This design was run with a modified .lib file in place of the original IHP SG13G2 PDK's. Gate delays, capacitances and power were changed (see the excerpt below), so these are not the results of the original IHP SG13G2. The PDK's .lef, .gds and wire RC files are unchanged.

### config.mk
export PLATFORM = ihp-sg13g2
export DESIGN_NAME = decode_stage
export DESIGN_NICKNAME = d
export VERILOG_FILES = /design/src/rtl/mips16_pkg.sv /design/src/rtl/decode_stage_ctrl.sv /design/src/rtl/decode_stage.sv
export SDC_FILE = /design/constraint.sdc
export NUM_CORES = 1
export LEC_CHECK = 0
export ABC_AREA = 1
export ABC_CLOCK_PERIOD_IN_PS = 5200
export BUFFER_PORTS_ARGS = -buffer_cell sg13g2_buf_2
export CAP_MARGIN = 20
export CELL_PAD_IN_SITES_DETAIL_PLACEMENT = 1
export CELL_PAD_IN_SITES_GLOBAL_PLACEMENT = 2
export CORE_MARGIN = 20
export CORE_UTILIZATION = 33
export DETAILED_ROUTE_END_ITERATION = 10
export LIB_FILES = /design/modified/sg13g2_stdcell_typ_1p20V_25C.lib
export PLACE_DENSITY = 0.95
export SLEW_MARGIN = 20
export SYNTH_ARGS = -nofsm -noshare
export SYNTH_HDL_FRONTEND = slang
export SYNTH_SLANG_ARGS = --single-unit
export TNS_END_PERCENT = 1
### constraint.sdc
create_clock -name clock -period 5.2 [get_ports clock]
set_clock_uncertainty 0.1 [all_clocks]
set_input_delay 1.56 -clock clock [delete_from_list [all_inputs] [get_ports clock]]
set_output_delay 1.56 -clock clock [all_outputs]
set_load 0.005 [all_outputs]
### src/rtl/mips16_pkg.sv
// Shared definitions for the 16-bit, 4-register MIPS: opcodes, instruction
// field positions and the decoded control bundle.
package mips16_pkg;

    localparam logic [3:0] OP_ADD  = 4'h0;
    localparam logic [3:0] OP_SUB  = 4'h1;
    localparam logic [3:0] OP_AND  = 4'h2;
    localparam logic [3:0] OP_OR   = 4'h3;
    localparam logic [3:0] OP_SLT  = 4'h4;
    localparam logic [3:0] OP_LW   = 4'h5;
    localparam logic [3:0] OP_SW   = 4'h6;
    localparam logic [3:0] OP_ADDI = 4'h7;
    localparam logic [3:0] OP_BEQ  = 4'h8;

    localparam int OP_HI = 15;
    localparam int OP_LO = 12;
    localparam int RS_HI = 11;
    localparam int RS_LO = 10;
    localparam int RT_HI = 9;
    localparam int RT_LO = 8;
    localparam int RD_HI = 7;
    localparam int RD_LO = 6;

    typedef struct packed {
        logic       regwrite;
        logic       memread;
        logic       memwrite;
        logic       branch;
        logic [1:0] dst;
    } ctrl_t;

endpackage

### src/rtl/decode_stage_ctrl.sv
// Combinational instruction decoder: control bundle, which fields are read
// as sources, and the sign-extended immediate.
import mips16_pkg::*;

module decode_ctrl #(
    parameter int DATA_W = 16,
    parameter int IMM_W  = 8
) (
    input  logic [15:0]       instr,
    output ctrl_t             ctrl,
    output logic              use_rs,
    output logic              use_rt,
    output logic [DATA_W-1:0] imm
);

    assign imm = {{(DATA_W-IMM_W){instr[IMM_W-1]}}, instr[IMM_W-1:0]};

    always_comb begin
        ctrl   = '0;
        use_rs = 1'b0;
        use_rt = 1'b0;
        case (instr[OP_HI:OP_LO])
            OP_ADD, OP_SUB, OP_AND, OP_OR, OP_SLT: begin
                ctrl.regwrite = 1'b1;
                ctrl.dst      = instr[RD_HI:RD_LO];
                use_rs        = 1'b1;
                use_rt        = 1'b1;
            end
            OP_ADDI: begin
                ctrl.regwrite = 1'b1;
                ctrl.dst      = instr[RT_HI:RT_LO];
                use_rs        = 1'b1;
            end
            OP_LW: begin
                ctrl.regwrite = 1'b1;
                ctrl.memread  = 1'b1;
                ctrl.dst      = instr[RT_HI:RT_LO];
                use_rs        = 1'b1;
            end
            OP_SW: begin
                ctrl.memwrite = 1'b1;
                use_rs        = 1'b1;
                use_rt        = 1'b1;
            end
            OP_BEQ: begin
                ctrl.branch = 1'b1;
                use_rs      = 1'b1;
                use_rt      = 1'b1;
            end
            default: ;
        endcase
    end

endmodule

### src/rtl/decode_stage.sv
// ID stage: one-entry instruction register, RAW scoreboard, EX pipeline register.
// Optional stall cycle counter enabled with `define DECODE_STALL_COUNT_EN.
import mips16_pkg::*;

module decode_stage #(
    parameter int DATA_W = 16,
    parameter int IMM_W  = 8
) (
    input  logic              clock,
    input  logic              reset_n,
    input  logic              if_valid,
    input  logic [15:0]       if_instr,
    output logic              if_ready,
    output logic [1:0]        rr1,
    output logic [1:0]        rr2,
    input  logic [DATA_W-1:0] rd1,
    input  logic [DATA_W-1:0] rd2,
    input  logic              wb_valid,
    input  logic [1:0]        wb_reg,
    output logic              ex_valid,
    input  logic              ex_ready,
    output logic [3:0]        ex_op,
    output logic [DATA_W-1:0] ex_a,
    output logic [DATA_W-1:0] ex_b,
    output logic [DATA_W-1:0] ex_imm,
    output logic [1:0]        ex_dst,
    output logic              ex_regwrite,
    output logic              ex_memread,
    output logic              ex_memwrite,
    output logic              ex_branch,
    output logic [15:0]       stall_count
);

    typedef enum logic {EMPTY, FULL} state_t;

    state_t            state, state_nxt;
    logic [15:0]       ir;
    logic [3:0]        sb, sb_nxt;
    ctrl_t             dec;
    logic              use_rs, use_rt;
    logic [DATA_W-1:0] dec_imm;
    logic              hazard, issue, load;

    assign rr1 = ir[RS_HI:RS_LO];
    assign rr2 = ir[RT_HI:RT_LO];

    decode_ctrl #(.DATA_W(DATA_W), .IMM_W(IMM_W)) u_ctrl (
        .instr  (ir),
        .ctrl   (dec),
        .use_rs (use_rs),
        .use_rt (use_rt),
        .imm    (dec_imm)
    );

    // r0 is never set in the scoreboard, so it can never raise a hazard
    assign hazard = (state == FULL) && ((use_rs && sb[rr1]) || (use_rt && sb[rr2]));

    always_comb begin
        state_nxt = state;
        issue     = 1'b0;
        load      = 1'b0;
        if_ready  = 1'b0;
        case (state)
            EMPTY: begin
                if_ready = 1'b1;
                load     = if_valid;
                if (if_valid) state_nxt = FULL;
            end
            FULL: begin
                issue    = !hazard && (!ex_valid || ex_ready);
                if_ready = issue;
                load     = issue && if_valid;
                if (issue && !if_valid) state_nxt = EMPTY;
            end
            default: state_nxt = EMPTY;
        endcase
    end

    always_ff @(posedge clock or negedge reset_n) begin
        if (!reset_n) begin
            state <= EMPTY;
            ir    <= '0;
        end else begin
            state <= state_nxt;
            if (load) ir <= if_instr;
        end
    end

    // set after clear so an issuing writer wins over a same-cycle writeback
    always_comb begin
        sb_nxt = sb;
        if (wb_valid) sb_nxt[wb_reg] = 1'b0;
        if (issue && dec.regwrite && dec.dst != 2'd0) sb_nxt[dec.dst] = 1'b1;
    end

    always_ff @(posedge clock or negedge reset_n) begin
        if (!reset_n) sb <= '0;
        else          sb <= sb_nxt;
    end

    always_ff @(posedge clock or negedge reset_n) begin
        if (!reset_n) begin
            ex_valid    <= 1'b0;
            ex_op       <= '0;
            ex_a        <= '0;
            ex_b        <= '0;
            ex_imm      <= '0;
            ex_dst      <= '0;
            ex_regwrite <= 1'b0;
            ex_memread  <= 1'b0;
            ex_memwrite <= 1'b0;
            ex_branch   <= 1'b0;
        end else if (issue) begin
            ex_valid    <= 1'b1;
            ex_op       <= ir[OP_HI:OP_LO];
            ex_a        <= rd1;
            ex_b        <= rd2;
            ex_imm      <= dec_imm;
            ex_dst      <= dec.dst;
            ex_regwrite <= dec.regwrite;
            ex_memread  <= dec.memread;
            ex_memwrite <= dec.memwrite;
            ex_branch   <= dec.branch;
        end else if (ex_ready) begin
            ex_valid <= 1'b0;
        end
    end

`ifdef DECODE_STALL_COUNT_EN
    always_ff @(posedge clock or negedge reset_n) begin
        if (!reset_n)                          stall_count <= '0;
        else if (hazard && stall_count != '1)  stall_count <= stall_count + 16'd1;
    end
`else
    assign stall_count = '0;
`endif

endmodule

### ihp-sg13g2_excerpts/config.mk
# From ihp-sg13g2/config.mk (excerpt)
# The design's config.mk overrides what is set with ?=.
export DONT_USE_CELLS += \
sg13g2_lgcp_1 \
sg13g2_sighold \
sg13g2_slgcp_1 \
sg13g2_dfrbp_2
export MIN_ROUTING_LAYER    ?= Metal2
export MAX_ROUTING_LAYER    ?= Metal5
### ihp-sg13g2_excerpts/tech.lef
# From ihp-sg13g2/lef/sg13g2_tech.lef (excerpt)
LAYER Metal2
  TYPE ROUTING ;
  DIRECTION VERTICAL ;
  PITCH 0.48 ;
  WIDTH 0.20 ;
END Metal2
LAYER Metal3
  TYPE ROUTING ;
  DIRECTION HORIZONTAL ;
  PITCH 0.42 ;
  WIDTH 0.20 ;
END Metal3
LAYER Metal4
  TYPE ROUTING ;
  DIRECTION VERTICAL ;
  PITCH 0.48 ;
  WIDTH 0.20 ;
END Metal4
LAYER Metal5
  TYPE ROUTING ;
  DIRECTION HORIZONTAL ;
  PITCH 0.42 ;
  WIDTH 0.20 ;
END Metal5
# From ihp-sg13g2/lef/sg13g2_stdcell.lef (excerpt)
SITE CoreSite
  CLASS CORE ;
  SIZE 0.48 BY 3.78 ;
END CoreSite
### ihp-sg13g2_excerpts/setRC.tcl
# From ihp-sg13g2/setRC.tcl (excerpt)
# kohm/um and pF/um, for estimates until the routed wires are extracted.
set_layer_rc -layer Metal2 -resistance 2.53519E-03 -capacitance 1.69121E-04
set_layer_rc -layer Metal3 -resistance 1.54329E-03 -capacitance 1.82832E-04
set_layer_rc -layer Metal4 -resistance 6.31424E-04 -capacitance 1.66454E-04
set_layer_rc -layer Metal5 -resistance 6.84051E-04 -capacitance 8.57431E-05
set_wire_rc -signal -resistance 2.07259E-03 -capacitance 1.73072E-04
set_wire_rc -clock -resistance 2.48603E-03 -capacitance 1.44812E-04
### ihp-sg13g2_excerpts/modified/cells.lib
/* modified .lib: these are not the original PDK's values */
/* Excerpt of the modified library that the flow read. It holds, for a selection of cell families,
   the type with the most instances after synthesis of the first run. Some cells of the worst setup
   path after layout of the first run are included. Some of that path's arcs have their delay table,
   with only the index points near the path's slews and loads. Further tables are examples, with
   their first few index points only. Other cells, attributes and tables are omitted. */
/* /design/modified/sg13g2_stdcell_typ_1p20V_25C.lib (modified) */
library (sg13g2_stdcell_typ_1p20V_25C) {
  delay_model : table_lookup;
  capacitive_load_unit (1,pf);
  leakage_power_unit : "1pW";
  time_unit : "1ns";
  voltage_unit : "1V";
  nom_voltage : 1.2;
  power_lut_template (POWER_7x7ds1) {
    variable_1 : input_transition_time;
    variable_2 : total_output_net_capacitance;
  }
  lu_table_template (TIMING_DELAY_7x7ds1) {
    variable_1 : input_net_transition;
    variable_2 : total_output_net_capacitance;
  }
  power_lut_template (passive_POWER_7x1ds1) {
    variable_1 : input_transition_time;
  }
  cell (sg13g2_a21oi_2) {
    area : 14.5152;
    cell_leakage_power : 393.787;
    pin (Y) {
      direction : "output";
      function : "!((A1*A2)+B1)";
      timing () {
        related_pin : "A1";
        timing_sense : negative_unate;
        timing_type : combinational;
        cell_rise (TIMING_DELAY_7x7ds1) {
          index_1 ("0.0186, 0.0966, 0.174");
          index_2 ("0.001, 0.0468, 0.078");
          values ( \
            "0.0644607, 0.269565, 0.406193", \
            "0.10162, 0.318448, 0.455771", \
            "0.121162, 0.359412, 0.498462" \
          );
        }
      }
    }
    pin (A1) {
      direction : "input";
      capacitance : 0.00447604;
      rise_capacitance : 0.00443374;
      fall_capacitance : 0.00451833;
    }
    pin (A2) {
      direction : "input";
      capacitance : 0.00468182;
      rise_capacitance : 0.00475195;
      fall_capacitance : 0.00461168;
    }
    pin (B1) {
      direction : "input";
      capacitance : 0.00434288;
      rise_capacitance : 0.00445187;
      fall_capacitance : 0.00423389;
    }
  }
  cell (sg13g2_buf_1) {
    area : 7.2576;
    cell_leakage_power : 183.126;
    pin (X) {
      direction : "output";
      function : "A";
    }
    pin (A) {
      direction : "input";
      capacitance : 0.00210495;
      rise_capacitance : 0.00213224;
      fall_capacitance : 0.00207767;
    }
  }
  cell (sg13g2_buf_2) {
    area : 9.072;
    pin (X) {
      direction : "output";
      function : "A";
      timing () {
        related_pin : "A";
        timing_sense : positive_unate;
        timing_type : combinational;
        cell_fall (TIMING_DELAY_7x7ds1) {
          index_1 ("0.0186, 0.0966, 0.174, 0.3294");
          index_2 ("0.001, 0.0468");
          values ( \
            "0.0573848, 0.115214", \
            "0.091489, 0.15054", \
            "0.113911, 0.174753", \
            "0.145544, 0.210858" \
          );
        }
      }
    }
    pin (A) {
      direction : "input";
      capacitance : 0.00243591;
      rise_capacitance : 0.00247659;
      fall_capacitance : 0.00239523;
    }
  }
  cell (sg13g2_dfrbpq_1) {
    area : 48.9888;
    cell_leakage_power : 566.673;
    pin (Q) {
      direction : "output";
      function : "IQ";
      timing () {
        related_pin : "CLK";
        timing_sense : non_unate;
        timing_type : rising_edge;
        cell_rise (TIMING_DELAY_7x7ds1) {
          index_1 ("0.0186, 0.0966");
          index_2 ("0.001, 0.0234");
          values ( \
            "0.236031, 0.33455", \
            "0.292763, 0.39215" \
          );
        }
      }
    }
    pin (CLK) {
      direction : "input";
      capacitance : 0.00293586;
      rise_capacitance : 0.00314751;
      fall_capacitance : 0.00268893;
      internal_power () {
        rise_power (passive_POWER_7x1ds1) {
          index_1 ("0.0186, 0.0966, 0.174");
          values ( \
            "0.0106049, 0.0102341, 0.0102594" \
          );
        }
      }
    }
    pin (D) {
      direction : "input";
      capacitance : 0.0015048;
      rise_capacitance : 0.0014941;
      fall_capacitance : 0.0015155;
    }
    pin (RESET_B) {
      direction : "input";
      capacitance : 0.00539186;
      rise_capacitance : 0.00540239;
      fall_capacitance : 0.00538308;
    }
    ff (IQ,IQN) {
      clear : "RESET_B'";
      clocked_on : "CLK";
      next_state : "D";
    }
  }
  cell (sg13g2_inv_1) {
    area : 5.4432;
    cell_leakage_power : 114.666;
    pin (Y) {
      direction : "output";
      function : "!(A)";
      timing () {
        related_pin : "A";
        timing_sense : negative_unate;
        timing_type : combinational;
        cell_rise (TIMING_DELAY_7x7ds1) {
          index_1 ("0.0186, 0.0966, 0.174");
          index_2 ("0.001, 0.0234, 0.039");
          values ( \
            "0.0300245, 0.123949, 0.18708", \
            "0.0581568, 0.185973, 0.251619", \
            "0.0722106, 0.235104, 0.308406" \
          );
        }
      }
    }
    pin (A) {
      direction : "input";
      capacitance : 0.00243733;
      rise_capacitance : 0.00248132;
      fall_capacitance : 0.00239335;
    }
  }
  cell (sg13g2_nand2_1) {
    area : 7.2576;
    cell_leakage_power : 139.742;
    pin (Y) {
      direction : "output";
      function : "!(A*B)";
      internal_power () {
        related_pin : "B";
        rise_power (POWER_7x7ds1) {
          index_1 ("0.0186, 0.0966, 0.174");
          index_2 ("0.001, 0.0234");
          values ( \
            "0.00117007, 0.00125857", \
            "0.00107857, 0.00117692", \
            "0.00114835, 0.00113993" \
          );
        }
      }
    }
    pin (A) {
      direction : "input";
      capacitance : 0.00297251;
      rise_capacitance : 0.00301547;
      fall_capacitance : 0.00292955;
    }
    pin (B) {
      direction : "input";
      capacitance : 0.00306746;
      rise_capacitance : 0.00318891;
      fall_capacitance : 0.00294601;
    }
  }
  cell (sg13g2_nand2_2) {
    area : 10.8864;
    pin (Y) {
      direction : "output";
      function : "!(A*B)";
      timing () {
        related_pin : "A";
        timing_sense : negative_unate;
        timing_type : combinational;
        cell_fall (TIMING_DELAY_7x7ds1) {
          index_1 ("0.0186, 0.0966");
          index_2 ("0.001, 0.0468, 0.078");
          values ( \
            "0.033866, 0.156754, 0.237882", \
            "0.0593703, 0.20726, 0.289373" \
          );
        }
      }
      timing () {
        related_pin : "B";
        timing_sense : negative_unate;
        timing_type : combinational;
        cell_rise (TIMING_DELAY_7x7ds1) {
          index_1 ("0.0966, 0.174");
          index_2 ("0.001, 0.0468");
          values ( \
            "0.0595027, 0.162875", \
            "0.0746633, 0.205016" \
          );
        }
      }
    }
    pin (A) {
      direction : "input";
      capacitance : 0.00575937;
      rise_capacitance : 0.00585475;
      fall_capacitance : 0.005664;
    }
    pin (B) {
      direction : "input";
      capacitance : 0.00588452;
      rise_capacitance : 0.00613088;
      fall_capacitance : 0.00563817;
    }
  }
  cell (sg13g2_nand2b_1) {
    area : 9.072;
    pin (Y) {
      direction : "output";
      function : "!(!A_N*B)";
      timing () {
        related_pin : "A_N";
        timing_sense : positive_unate;
        timing_type : combinational;
        cell_fall (TIMING_DELAY_7x7ds1) {
          index_1 ("0.0186, 0.0966, 0.174");
          index_2 ("0.001, 0.0234");
          values ( \
            "0.0764334, 0.193597", \
            "0.115727, 0.233614", \
            "0.140105, 0.258355" \
          );
        }
      }
    }
    pin (A_N) {
      direction : "input";
      capacitance : 0.00230945;
      rise_capacitance : 0.00234026;
      fall_capacitance : 0.00227863;
    }
    pin (B) {
      direction : "input";
      capacitance : 0.00311613;
      rise_capacitance : 0.00323802;
      fall_capacitance : 0.00299425;
    }
  }
  cell (sg13g2_nor2_2) {
    area : 10.8864;
    cell_leakage_power : 215.619;
    pin (Y) {
      direction : "output";
      function : "!(A+B)";
      timing () {
        related_pin : "A";
        timing_sense : negative_unate;
        timing_type : combinational;
        cell_rise (TIMING_DELAY_7x7ds1) {
          index_1 ("0.0186, 0.0966, 0.174");
          index_2 ("0.001, 0.0234");
          values ( \
            "0.0701224, 0.189041", \
            "0.111656, 0.243678", \
            "0.132771, 0.286099" \
          );
        }
      }
    }
    pin (A) {
      direction : "input";
      capacitance : 0.00464266;
      rise_capacitance : 0.00460608;
      fall_capacitance : 0.00467923;
    }
    pin (B) {
      direction : "input";
      capacitance : 0.00448346;
      rise_capacitance : 0.0046009;
      fall_capacitance : 0.00436601;
    }
  }
  cell (sg13g2_o21ai_1) {
    area : 9.072;
    cell_leakage_power : 241.882;
    pin (Y) {
      direction : "output";
      function : "!((A1+A2)*B1)";
      timing () {
        related_pin : "A1";
        timing_sense : negative_unate;
        timing_type : combinational;
        cell_rise (TIMING_DELAY_7x7ds1) {
          index_1 ("0.0186, 0.0966");
          index_2 ("0.001, 0.0234, 0.039");
          values ( \
            "0.106946, 0.357803, 0.529574", \
            "0.152557, 0.409651, 0.581875" \
          );
        }
      }
      internal_power () {
        related_pin : "B1";
        rise_power (POWER_7x7ds1) {
          index_1 ("0.0186, 0.0966");
          index_2 ("0.001, 0.0234, 0.039");
          values ( \
            "0.00108747, 0.00141724, 0.00141235", \
            "0.000988987, 0.00126568, 0.00129071" \
          );
        }
      }
    }
    pin (A1) {
      direction : "input";
      capacitance : 0.00340527;
      rise_capacitance : 0.00349882;
      fall_capacitance : 0.00331171;
    }
    pin (A2) {
      direction : "input";
      capacitance : 0.00337401;
      rise_capacitance : 0.00356282;
      fall_capacitance : 0.0031852;
    }
    pin (B1) {
      direction : "input";
      capacitance : 0.00324173;
      rise_capacitance : 0.00333262;
      fall_capacitance : 0.00315084;
    }
  }
  cell (sg13g2_tielo) {
    area : 7.2576;
    cell_leakage_power : 96.0277;
    pin (L_LO) {
      direction : "output";
      function : "0";
    }
  }
}
Results with the modified .lib:
**Word level (Yosys, flattened, before mapping)**

Cells that the tools add are included.

- Flip-flop bits (word level): 72
- Latch bits: 0
- Memory bits (writable): 0
- ROM bits: 0
- Bits of input ports: 55
- Memories: 0

- $add $sub $neg: 0
- Multipliers: 0
- Divide/modulo/power cells: 0
- $lt $le $gt $ge: 6
- Eq/ne operators: 8
- Shift operators: 0
- Muxes and demuxes: 25
- Bitwise operators: 4
- Reduce and logical (&&, ||, !) cells: 23

Operators by type and width:

| kind | count |
|---|---|
| == test 4 x 3 -> 1 bit, second input constant | 4 |
| 2-to-1 mux 1 bit | 15 |
| OR reduction 7 bit | 2 |
| less-than comparator 2 x 3 -> 1 bit, second input constant | 4 |
| logical AND 1 bit | 10 |
| OR reduction 9 bit | 1 |
| == test 4 x 2 -> 1 bit, second input constant | 2 |
| 2-to-1 mux 4 bit | 2 |
| one-hot mux 1 bit (2 select lines) | 3 |
| OR reduction 5 bit | 1 |
| bitwise AND 4 bit | 1 |
| binary-select mux 1 bit (select 2 bit) | 2 |
| demux 1 bit (select 2 bit) | 2 |
| == test 4 x 1 -> 1 bit, second input constant | 1 |
| == test 4 bit, second input constant | 1 |
| >= comparator 2 x 1 -> 1 bit, second input constant | 2 |
| zero test 4 bit | 1 |
| inverter 4 bit | 1 |
| bitwise OR 4 bit | 1 |
| one-hot mux 2 bit (2 select lines) | 1 |
| nonzero test 2 bit | 2 |
| zero test 1 bit | 3 |
| logical OR 1 bit | 2 |
| OR reduction 2 bit | 1 |
| inverter 1 bit | 1 |

**Longest topological paths before layout**

Gate-level depths: netlist of the first run.

- Depth in word-level cells: 12
- Mapped depth: 15

**By module**

A second synthesis of the first run with hierarchy kept.

- Cell total of the unflattened synthesis: 416
- Area, all modules: 6,575.4 um2

By module, submodules not included:

| module | times used | cells each | area an instance (um2) |
|---|---|---|---|
| decode_stage | 1 | 381 | 6,292.3 |
| decode_ctrl | 1 | 35 | 283.0 |

**Worst setup path after synthesis of the first run**

Ideal clock, no wire load.

- Kind: input -> output
- Start point: input ex_ready
- End point: output if_ready
- Arrival: 2.027 ns
- Data required time: 3.540 ns
- Setup slack: 1.513 ns
- Stages: 4
- Path buffers: 1
- Cells stage by stage: nand2b_1 -> nand2_2 -> nand2_2 -> buf_2

- Longest elaborated chain between the ends: 3

Ends and longest elaborated chain:

| item | line | text |
|---|---|---|
| from (decl) | decode_stage.sv:21 | `input logic ex_ready,` |
| logical OR 1 bit | decode_stage.sv:70 | `issue = !hazard && (!ex_valid \|\| ex_ready);` |
| logical AND 1 bit | decode_stage.sv:70 |  |
| one-hot mux 1 bit (2 select lines) | decode_stage.sv:63 | `case (state)` |
| to (decl) | decode_stage.sv:13 | `output logic if_ready,` |

Every way passes these cells.

**Worst setup path in the final report of the first run**

Same ends and word-level chain as after synthesis.

**The excerpt's cells in the synthesized netlist of the first run**

Cells by type:

| library cell | count | area of all instances (um2) |
|---|---|---|
| nand2_1 | 78 | 566.1 |
| dfrbpq_1 | 72 | 3,527.2 |
| o21ai_1 | 54 | 489.9 |
| inv_1 | 53 | 288.5 |
| nand2_2 | 30 | 326.6 |
| buf_1 | 30 | 217.7 |
| buf_2 | 9 | 81.6 |
| nand2b_1 | 7 | 63.5 |
| a21oi_2 | 1 | 14.5 |
| nor2_2 | 1 | 10.9 |
| tielo | 1 | 7.3 |
| types not in the excerpt (8) | 39 | 386.5 |
| total | 375 | 5,980.3 |

**Slew, load and delay along the final worst setup path of the first run**

Extracted parasitics: loads include the wires, and delays are computed at the effective capacitance, not at the whole load.

- Kind: input -> output
- Input arrival: 1.5600 ns

Arc by arc:

| library cell | timing arc | transitions | input wire delay (ns) | input transition (ns) | load capacitance (pF) | arc delay (ns) | arrival at the output (ns) |
|---|---|---|---|---|---|---|---|
| buf_2 | A->X | fall->fall | 0.0000 | 0.0001 | 0.0034 | 0.0523 | 1.6124 |
| nand2b_1 | A_N->Y | fall->fall | 0.0000 | 0.0174 | 0.0133 | 0.1402 | 1.7526 |
| nand2_2 | B->Y | fall->rise | 0.0001 | 0.1131 | 0.0063 | 0.0754 | 1.8281 |
| nand2_2 | A->Y | rise->fall | 0.0000 | 0.0529 | 0.0204 | 0.1017 | 1.9298 |
| buf_2 | A->X | fall->fall | 0.0001 | 0.0975 | 0.0075 | 0.1001 | 2.0300 |

- Arrival: 2.0301 ns
- Data required time: 3.5400 ns
- Setup slack: 1.5099 ns

Results with the modified .lib:
==> results of run 1 <==
-- power groups by stage --
stage          Combinational (uW)  Clock (uW)  Sequential [uW]
3_5_place_dp                  557           0             1180
5_1_grt                       635         385             1200
4_1_cts                       562         362             1180
3_3_place_gp                  523           0             1170
2_1_floorplan                 309           0             1160
6_report                      549         352             1170
-- layout make-up --
class                           instances  share of cell area
Clock buffer                           25              0.0674
Inverter                               60              0.0455
Multi-Input combinational cell        199               0.230
Sequential cell                        72               0.468
Tie cell                               16              0.0154
Timing Repair Buffer                  150               0.173
-- worst reg2reg max path: stages, from the launching register on --
cell and delay, ps:
dfrbpq_1 370, inv_4 90, nand2_2 40, nand2_1 90
nand2_2 60, nand2_2 70, nand2_2 50, nand2_2 70
nand2_2 60, nand3_1 300, buf_1 210, buf_1 150
buf_1 130, buf_1 130, buf_1 140, o21ai_1 180
-- cells in the final DEF, fill, tap and decap left out, types with 16 or more instances in the layout --
| cell | instances |
|---|---|
| nand2_1 | 78 |
| nand2_2 | 30 |
| inv_1 | 53 |
| dfrbpq_1 | 72 |
| buf_1 | 32 |
| buf_8 | 16 |
| nand3_1 | 22 |
| tielo | 16 |
| buf_2 | 118 |
| o21ai_1 | 54 |
-- state kept, by name (all words and copies together) (netlist names) --
| name | flops |
|---|---|
| ir | 16 |
| ex_dst | 2 |
| ex_op | 4 |
| ex_memwrite | 1 |
| sb | 4 |
| ex_a | 16 |
| ex_regwrite | 1 |
| ex_imm | 8 |
| ex_memread | 1 |
| ex_branch | 1 |
| state | 1 |
| ex_valid | 1 |
| ex_b | 16 |
-- metrics by stage --
stage               instance area, um2  utilization
floorplan                         6090            -
global placement                  7030        0.407
detailed placement                7030        0.407
CTS                               7530        0.436
global route                      7530        0.436
finish                            7530        0.436
-- final timing paths --
kind                            end  slack [ps]  cells past startpoint
min reg2reg                   ir[3]         320                      2
max reg2reg                 ex_a[1]        2760                     15
min in group asynchronous   ex_a[9]        1460                      1
max                        if_ready        1510                      5
min                           ir[3]         320                      2
max in group asynchronous   ex_b[1]        2720                      4
-- routing by layer --
metal | track usage | vias up | share of wire
Metal5 | 0 | - | 0
Metal4 | 0 | 0 | 0.00035
Metal3 | 0.110 | 4 | 0.48
Metal2 | 0.150 | 1228 | 0.52
Metal1 | - | 1469 | -
-- cell families (layout without fill, tap and decap cells) --
| family | after synthesis | count (layout) |
|---|---|---|
| and+or+nand+nor | 143 | 143 |
| buffers and inverters | 103 | 235 |
| DFF | 72 | 72 |
| AOI/OAI and AO/OA | 56 | 56 |
| other | 1 | 16 |
==> flow_metrics.tcl, run 1 <==
set metrics [dict create \
    wl_metal4_um 5 \
    yosys-top-cells-count "nand2_1 (78), dfrbpq_1 (72), o21ai_1 (54)" \
    sequentialPowerShare 0.565 \
    cts_resized 0 \
    slowest_delay_ps 140 \
    reg2reg_from "ir[8]" \
    yosys.area_share.simple 0.204 \
    synth_most_common_cell "nand2_1" \
    cap_violations 0 \
    drive_gt1_frac 0.349 \
    synth-seq-cells 72 \
    max_slew_margin 0.868 \
    layout_setup_ws_ps 1510 \
    critical_path.top_delay_family "simple AND/OR/NAND/NOR gates" \
    swShare 0.308 \
    hpwlAfterDp_um 11500 \
    ys_types 19 \
    cts_setup_buffers 0 \
    wl_metal2_um 7270 \
    final.setup.tns_ps 0 \
    preCtsSetupSlack_ps 1500 \
    hold_class "flop to flop" \
    intPower_uw 1430 \
    grt_overflow 0 \
    row_count 34 \
    dieArea_um2 30500 \
    syn_inst 375 \
    num_io_pins 135 \
    n_fill_cell 1234 \
    grt_pass1_wl_um 21500 \
    ys_top_cells_by_area "dfrbpq_1 (59%), nand2_1 (9.5%), o21ai_1 (8.2%)" \
    n_antenna_cell 0 \
    drc 0 \
    cts_buffer_depth 2 \
    postCtsHoldBufs 0 \
    cts.clk_slew.worst_paths_ps 30 \
    end_kind "output port" \
    synthFlopType "dfrbpq_1" \
    final.period_utilization 0.710 \
    timing.fmax_ghz 0.271 \
    crit_path_start_kind "input port" \
    drv_fanout 1 \
    synth_comb_area_leader "simple AND/OR/NAND/NOR gates" \
    finalSetupViolCount 0 \
    seq_area_um2 3530 \
    taps 0 \
    critPathMaxFanout 5 \
    antenna_found_initial 0 \
    p_switching_uw 639 \
    clock-sinks 72 \
    first_iter_violations 53 \
    grt_max_degree 17 \
    fin_cells 522 \
    vias 2701 \
    area_delta_synth_final_pct 26.0 \
    wl_um 14100 \
    synth_mux_area_frac 0 \
    period_needed_ps 3690 \
    place_congestion 0.570 \
    cts_tree "built" \
    synthXorXnorAreaFrac 0 \
    status "finished, violations left" \
    wl_per_cell_um 27.0 \
    synth_area_um2 5980 \
    powerDensity_nw_per_um2 275 \
    rsz0062_at_grt "no" \
    metal3WireLength_um 6820 \
    power_frac_comb 0.265 \
    nets 571 \
    coreArea_um2 17300 \
    yosys_warnings 1 \
    insertion_delay_ps 300 \
    cp_slowest_cell "nand2b_1" \
    ant_nets 0 \
    yosysSeqAreaShare 0.590 \
    synth_area_per_cell_um2 15.9 \
    power.leakage_uw 0.987 \
    cts_root_buf "buf_4" \
    grt_usage 0.0638 \
    power_uw 2070 \
    multiInputGateArea_um2 1740 \
    irDropWorstVdd_uv 6540 \
    via_per_inst 5.17 \
    yosysTopAreaCell "dfrbpq_1" \
    initial_utilization 0.346 \
    path_cells "buf_2, nand2b_1, nand2_2, nand2_2, buf_2" \
    required_ps 3540 \
    hold_start "ir[3]" \
    violations "fanout limit" \
    cp_num_buf_inv 2 \
    die_w_um 175 \
    place_inst 497 \
    arrival_ps 2030 \
    firstDrtPassIters 4 \
    critPathLaunch "ex_ready" \
    numCtsBuffers 17 \
    port_buffers 118 \
    cts_max_level 4 \
    whs_ps 325 \
    dieHeight_um 175 \
    final_hold_viol_count 0 \
    worst_pin_slew_ps 331 \
    clock_power_share 0.170 \
    finalMaxSlewViolations 0 \
    criticalPathCategory "input port to output port" \
    synth_compound_area_frac 0.0859 \
    synth_top_area_frac 0.590 \
    grt_pass1_vias 3056 \
]
Power figures use the tool's default switching activity.
==> run 2: changes to the inputs <==
--- a/config.mk
+++ b/config.mk
@@ -6,16 +6,16 @@
 export NUM_CORES = 1
 export LEC_CHECK = 0
 export ABC_AREA = 1
-export ABC_CLOCK_PERIOD_IN_PS = 5200
+export ABC_CLOCK_PERIOD_IN_PS = 3400
 export BUFFER_PORTS_ARGS = -buffer_cell sg13g2_buf_2
 export CAP_MARGIN = 20
 export CELL_PAD_IN_SITES_DETAIL_PLACEMENT = 1
 export CELL_PAD_IN_SITES_GLOBAL_PLACEMENT = 2
 export CORE_MARGIN = 20
-export CORE_UTILIZATION = 33
+export CORE_UTILIZATION = 31
 export DETAILED_ROUTE_END_ITERATION = 10
 export LIB_FILES = /design/modified/sg13g2_stdcell_typ_1p20V_25C.lib
-export PLACE_DENSITY = 0.95
+export PLACE_DENSITY = 0.92
 export SLEW_MARGIN = 20
 export SYNTH_ARGS = -nofsm -noshare
 export SYNTH_HDL_FRONTEND = slang
==> constraint.sdc (replaced) <==
create_clock -name clock -period 3.4 [get_ports clock]
set_clock_uncertainty 0.1 [all_clocks]
set_input_delay 1.02 -clock clock [delete_from_list [all_inputs] [get_ports clock]]
set_output_delay 1.02 -clock clock [all_outputs]
set_load 0.005 [all_outputs]
Results with the modified .lib:
==> run 2 against run 1 <==
  * Worst setup slack got worse by 770 ps
  * Sequential power rose by 53%
  * First-iteration DRC count rose by 42%
  * The run still ends with fanout limit unresolved
  * Worst hold slack got worse by 0.84 ps
  * Sequential cell count did not move
==> flow_metrics.tcl, run 2 (synthesis gave the netlist of run 1 again) <==
set metrics [dict create \
    status "finished, violations left" \
    violations "fanout limit" \
    post_dp_cell_area_um2 7030 \
    nets 572 \
    arrival_ps 1540 \
    first_iter_violations 75 \
    dieArea_um2 32000 \
    coreArea_um2 18900 \
    wl_per_cell_um 26.2 \
    max_slew_margin 0.904 \
    vias 2639 \
    hold_depth 2 \
    finalSetupViolCount 0 \
    num_io_pins 135 \
    final.setup.tns_ps 0 \
    final.period_utilization 0.783 \
    insertion_delay_ps 260 \
    cts_buffer_depth 2 \
    crit_path_start_kind "input port" \
    final_cell_mix "buf_2 (118), nand2_1 (78), dfrbpq_1 (72)" \
    cts_setup_buffers 0 \
    layout_commonest_cell "buf_2" \
    area_delta_synth_final_pct 32.1 \
    port_buffers 118 \
    power.leakage_uw 1.13 \
    place_congestion 0.518 \
    critPathMaxFanout 5 \
    grt_usage 0.0588 \
    grt_pass1_wl_um 20600 \
    clock-sinks 72 \
    drc 0 \
    hold_class "flop to flop" \
    timing.fmax_ghz 0.376 \
    period_needed_ps 2660 \
    cap_violations 0 \
    top_regs "ex_a (16), ex_b (16), ir (16)" \
    wl_metal4_um 55 \
    required_ps 2280 \
    fin_cells 523 \
    rsz0062_at_grt "no" \
    n_antenna_cell 0 \
    cts.clk_slew.worst_paths_ps 20 \
    powerDensity_nw_per_um2 436 \
    numCtsBuffers 17 \
    final_cell_area_um2 7900 \
    wl_metal2_um 7510 \
    drive_gt1_frac 0.348 \
    via_per_inst 5.05 \
    postCtsHoldBufs 0 \
    cts_max_level 4 \
    ant_nets 0 \
    worst_pin_slew_ps 241 \
    sequentialPowerShare 0.519 \
    taps 0 \
    hpwlAfterDp_um 11300 \
    intPower_uw 2430 \
    metal3WireLength_um 6160 \
    finalMaxSlewViolations 0 \
    die_w_um 179 \
    cts_tree "built" \
    p_switching_uw 1010 \
    cts_resized 0 \
    cts_root_buf "buf_8" \
    r2r_cells 13 \
    row_count 36 \
    irDropWorstVdd_uv 4980 \
    firstDrtPassIters 4 \
    clock_power_share 0.238 \
    wl_um 13700 \
    place_inst 498 \
    criticalPathCategory "input port to output port" \
    final_hold_viol_count 0 \
    power_frac_comb 0.243 \
    end_kind "output port" \
    dieHeight_um 179 \
    grt_max_degree 17 \
    swShare 0.294 \
    antenna_found_initial 0 \
    drv_fanout 1 \
    grt_overflow 0 \
    n_fill_cell 1339 \
    whs_ps 324 \
    initial_utilization 0.317 \
    grt_pass1_vias 3046 \
]
## run 2: cell types whose count changed in the layout (fill, tap and decap cells not counted), sizes merged
cell / previous run / this run
buf: 175 / 176
## run 2: worst max-delay path, stage by stage
cell and delay (ps):
buf_2 50, nand2b_1 170, nand2_2 90, nand2_2 110, buf_2 100
## run 2: layer usage
metal   GRT usage  part of all wire  vias to the layer above
Metal2      0.148              0.55                     1160
Metal3     0.0932              0.45                        9
Metal4          0            0.0040                        0
Metal1          -                 -                     1470
Metal5          0                 0                        -
## run 2: power by group through the flow
stage	Clock, uW	Sequential (uW)	Combinational (uW)
floorplan	0	1770	472
global placement	0	1790	808
detailed placement	0	1800	857
CTS	841	1800	861
global route	875	1830	969
finish	820	1790	836
## run 2: path summary, 6_finish.rpt
kind / start / slack, ps / end
min in group asynchronous: reset_n / 970 / ex_op[0]
max in group asynchronous: reset_n / 1660 / ex_b[2]
setup reg to reg: ir[8] / 1280 / ex_b[6]
hold reg to reg: ir[2] / 320 / ir[2]
setup / recovery: ex_ready / 740 / if_ready
hold / removal: ir[2] / 320 / ir[2]
## run 2: cell type report
class	count	area [um2]	share of cell area
flip-flops and latches	72	3530	0.447
multi-input cells	199	1740	0.220
repair buffers	151	1310	0.166
clock buffers	25	865	0.110
inverters	60	343	0.0434
tie cells	16	116	0.0147
## run 2: through the flow
stage | utilization | power, uW | setup WS (ps)
floorplan | - | 2240 | 793
global placement | 0.373 | 2590 | 804
detailed placement | 0.373 | 2660 | 740
CTS | 0.418 | 3500 | 739
global route | 0.418 | 3670 | 707
finish | 0.418 | 3440 | 739
==> run 3: changes to the inputs <==
--- a/config.mk
+++ b/config.mk
@@ -6,16 +6,16 @@
 export NUM_CORES = 1
 export LEC_CHECK = 0
 export ABC_AREA = 1
-export ABC_CLOCK_PERIOD_IN_PS = 3400
+export ABC_CLOCK_PERIOD_IN_PS = 2170
 export BUFFER_PORTS_ARGS = -buffer_cell sg13g2_buf_2
 export CAP_MARGIN = 20
 export CELL_PAD_IN_SITES_DETAIL_PLACEMENT = 1
 export CELL_PAD_IN_SITES_GLOBAL_PLACEMENT = 2
 export CORE_MARGIN = 20
-export CORE_UTILIZATION = 31
+export CORE_UTILIZATION = 28
 export DETAILED_ROUTE_END_ITERATION = 10
 export LIB_FILES = /design/modified/sg13g2_stdcell_typ_1p20V_25C.lib
-export PLACE_DENSITY = 0.92
+export PLACE_DENSITY = 0.88
 export SLEW_MARGIN = 20
 export SYNTH_ARGS = -nofsm -noshare
 export SYNTH_HDL_FRONTEND = slang
==> constraint.sdc (replaced) <==
create_clock -name clock -period 2.17 [get_ports clock]
set_clock_uncertainty 0.1 [all_clocks]
set_input_delay 0.651 -clock clock [delete_from_list [all_inputs] [get_ports clock]]
set_output_delay 0.651 -clock clock [all_outputs]
set_load 0.005 [all_outputs]
Results with the modified .lib:
==> run 3 against run 2 <==
  * Register-to-register slack worse by 990 ps
  * Highest routed layer unchanged
  * Clock-buffer cell count is the same
  * Global-route usage fell by 0.23 points
  * Critical path type is now flop to output port
  * The flow still finishes with violations (fanout limit)
==> flow_metrics.tcl, run 3 (synthesis gave the netlist of run 1 again) <==
set metrics [dict create \
    status "finished, violations left" \
    violations "fanout limit" \
    port_buffers 118 \
    dieArea_um2 34700 \
    hpwlAfterDp_um 11800 \
    critPathMaxFanout 3 \
    ant_nets 0 \
    critPathLaunch "sb[2]" \
    irDropWorstVdd_uv 5650 \
    power_frac_comb 0.250 \
    power.leakage_uw 1.29 \
    layout_commonest_cell "buf_2" \
    cap_violations 0 \
    cts_tree "built" \
    wl_per_cell_um 27.4 \
    reg2reg_from "ir[8]" \
    place_congestion 0.517 \
    worst_pin_slew_ps 251 \
    final.setup.tns_ps 0 \
    drc 0 \
    postCtsHoldBufs 0 \
    dieHeight_um 186 \
    num_io_pins 135 \
    rrSetupSlack_ps 290 \
    required_ps 1420 \
    area_delta_synth_final_pct 33.2 \
    crit_path_start_kind "flop" \
    antenna_found_initial 0 \
    grt_max_degree 17 \
    cts_root_buf "buf_8" \
    grt_pass1_vias 3011 \
    max_slew_margin 0.900 \
    wl_metal2_um 7860 \
    intPower_uw 3850 \
    powerDensity_nw_per_um2 687 \
    grt_usage 0.0565 \
    first_iter_violations 67 \
    n_antenna_cell 0 \
    vias 2673 \
    top_regs "ex_a (16), ex_b (16), ir (16)" \
    metal3WireLength_um 6560 \
    die_w_um 186 \
    sequentialPowerShare 0.514 \
    taps 0 \
    row_count 37 \
    coreArea_um2 20400 \
    cts_max_level 4 \
    drv_fanout 1 \
    hold_class "flop to flop" \
    nets 576 \
    wl_metal4_um 29 \
    final_cell_mix "buf_2 (122), nand2_1 (78), dfrbpq_1 (67)" \
    p_switching_uw 1620 \
    drive_gt1_frac 0.366 \
    cts_buffer_depth 2 \
    initial_utilization 0.293 \
    firstDrtPassIters 4 \
    final.period_utilization 0.939 \
    criticalPathCategory "flop to output port" \
    clock_power_share 0.237 \
    timing.fmax_ghz 0.491 \
    clock-sinks 72 \
    cts.clk_slew.worst_paths_ps 20 \
    period_needed_ps 2040 \
    hold_start "ir[2]" \
    final_cell_area_um2 7970 \
    wl_um 14400 \
    post_dp_cell_area_um2 7090 \
    power_uw 5470 \
    swShare 0.297 \
    end_kind "output port" \
    arrival_ps 1290 \
    finalMaxSlewViolations 0 \
    finalSetupViolCount 0 \
    insertion_delay_ps 260 \
    final_hold_viol_count 0 \
    grt_overflow 0 \
    grt_pass1_wl_um 21300 \
    numCtsBuffers 17 \
    via_per_inst 5.07 \
]
==> run 3: cell count changes in the layout (fill, tap and decap cells not counted), sizes merged <==
cell,change
buf,+4
==> run 3: layout make-up <==
class	count	area (um2)
clock buffers	25	865
fillers	1462	12400
inverters	60	343
multi-input cells	199	1740
flip-flops and latches	72	3540
tie cells	16	116
repair buffers	155	1370
==> run 3: repair_timing <==
action                     in CTS  in global routing
setup buffers                   0                  1
setup endpoints to repair       1                  1
gates resized for setup         1                  4
==> run 3: through the flow <==
| step | setup WS, ps | std cells | hold slack (ps) | utilization |
|---|---|---|---|---|
| after floorplan | 301 | 390 | 292 | - |
| after global placement | 314 | 501 | 314 | 0.347 |
| after detailed placement | 237 | 501 | 318 | 0.347 |
| after CTS | 8.93 | 526 | 329 | 0.390 |
| after global routing | -3.45 | 527 | 348 | 0.390 |
| final | 132 | 527 | 326 | 0.390 |
==> run 3: critical path, stage by stage (launching register included) <==
cell and delay, ps:
dfrbpq_1 300, inv_1 100, nand2_1 60, nand3_1 80
nand2_1 70, inv_1 70, nand2_2 50, nand2_2 80
nand2_2 60, nand2_2 70, buf_2 80
==> run 3: per-layer routing <==
layer	up-vias	share of wire	global-route usage
Metal2	1190	0.54	0.139
Metal1	1477	-	-
Metal5	-	0	0
Metal4	0	0.0020	0.000522
Metal3	6	0.45	0.0916
==> run 3: worst paths after layout <==
check                           end  cells after the start
min reg2reg                   ir[2]                      2
max in group asynchronous     state                      3
min in group asynchronous   ex_a[7]                      2
max                        if_ready                     10
min                           ir[2]                      2
max reg2reg                ex_a[15]                     13
==> run 3: power by group through the flow <==
stage | combinational (uW) | clock, uW | sequential (uW)
CTS | 1410 | 1320 | 2820
global placement | 1320 | 0 | 2800
finish | 1370 | 1290 | 2810
global route | 1580 | 1370 | 2870
floorplan | 740 | 0 | 2770
detailed placement | 1400 | 0 | 2820
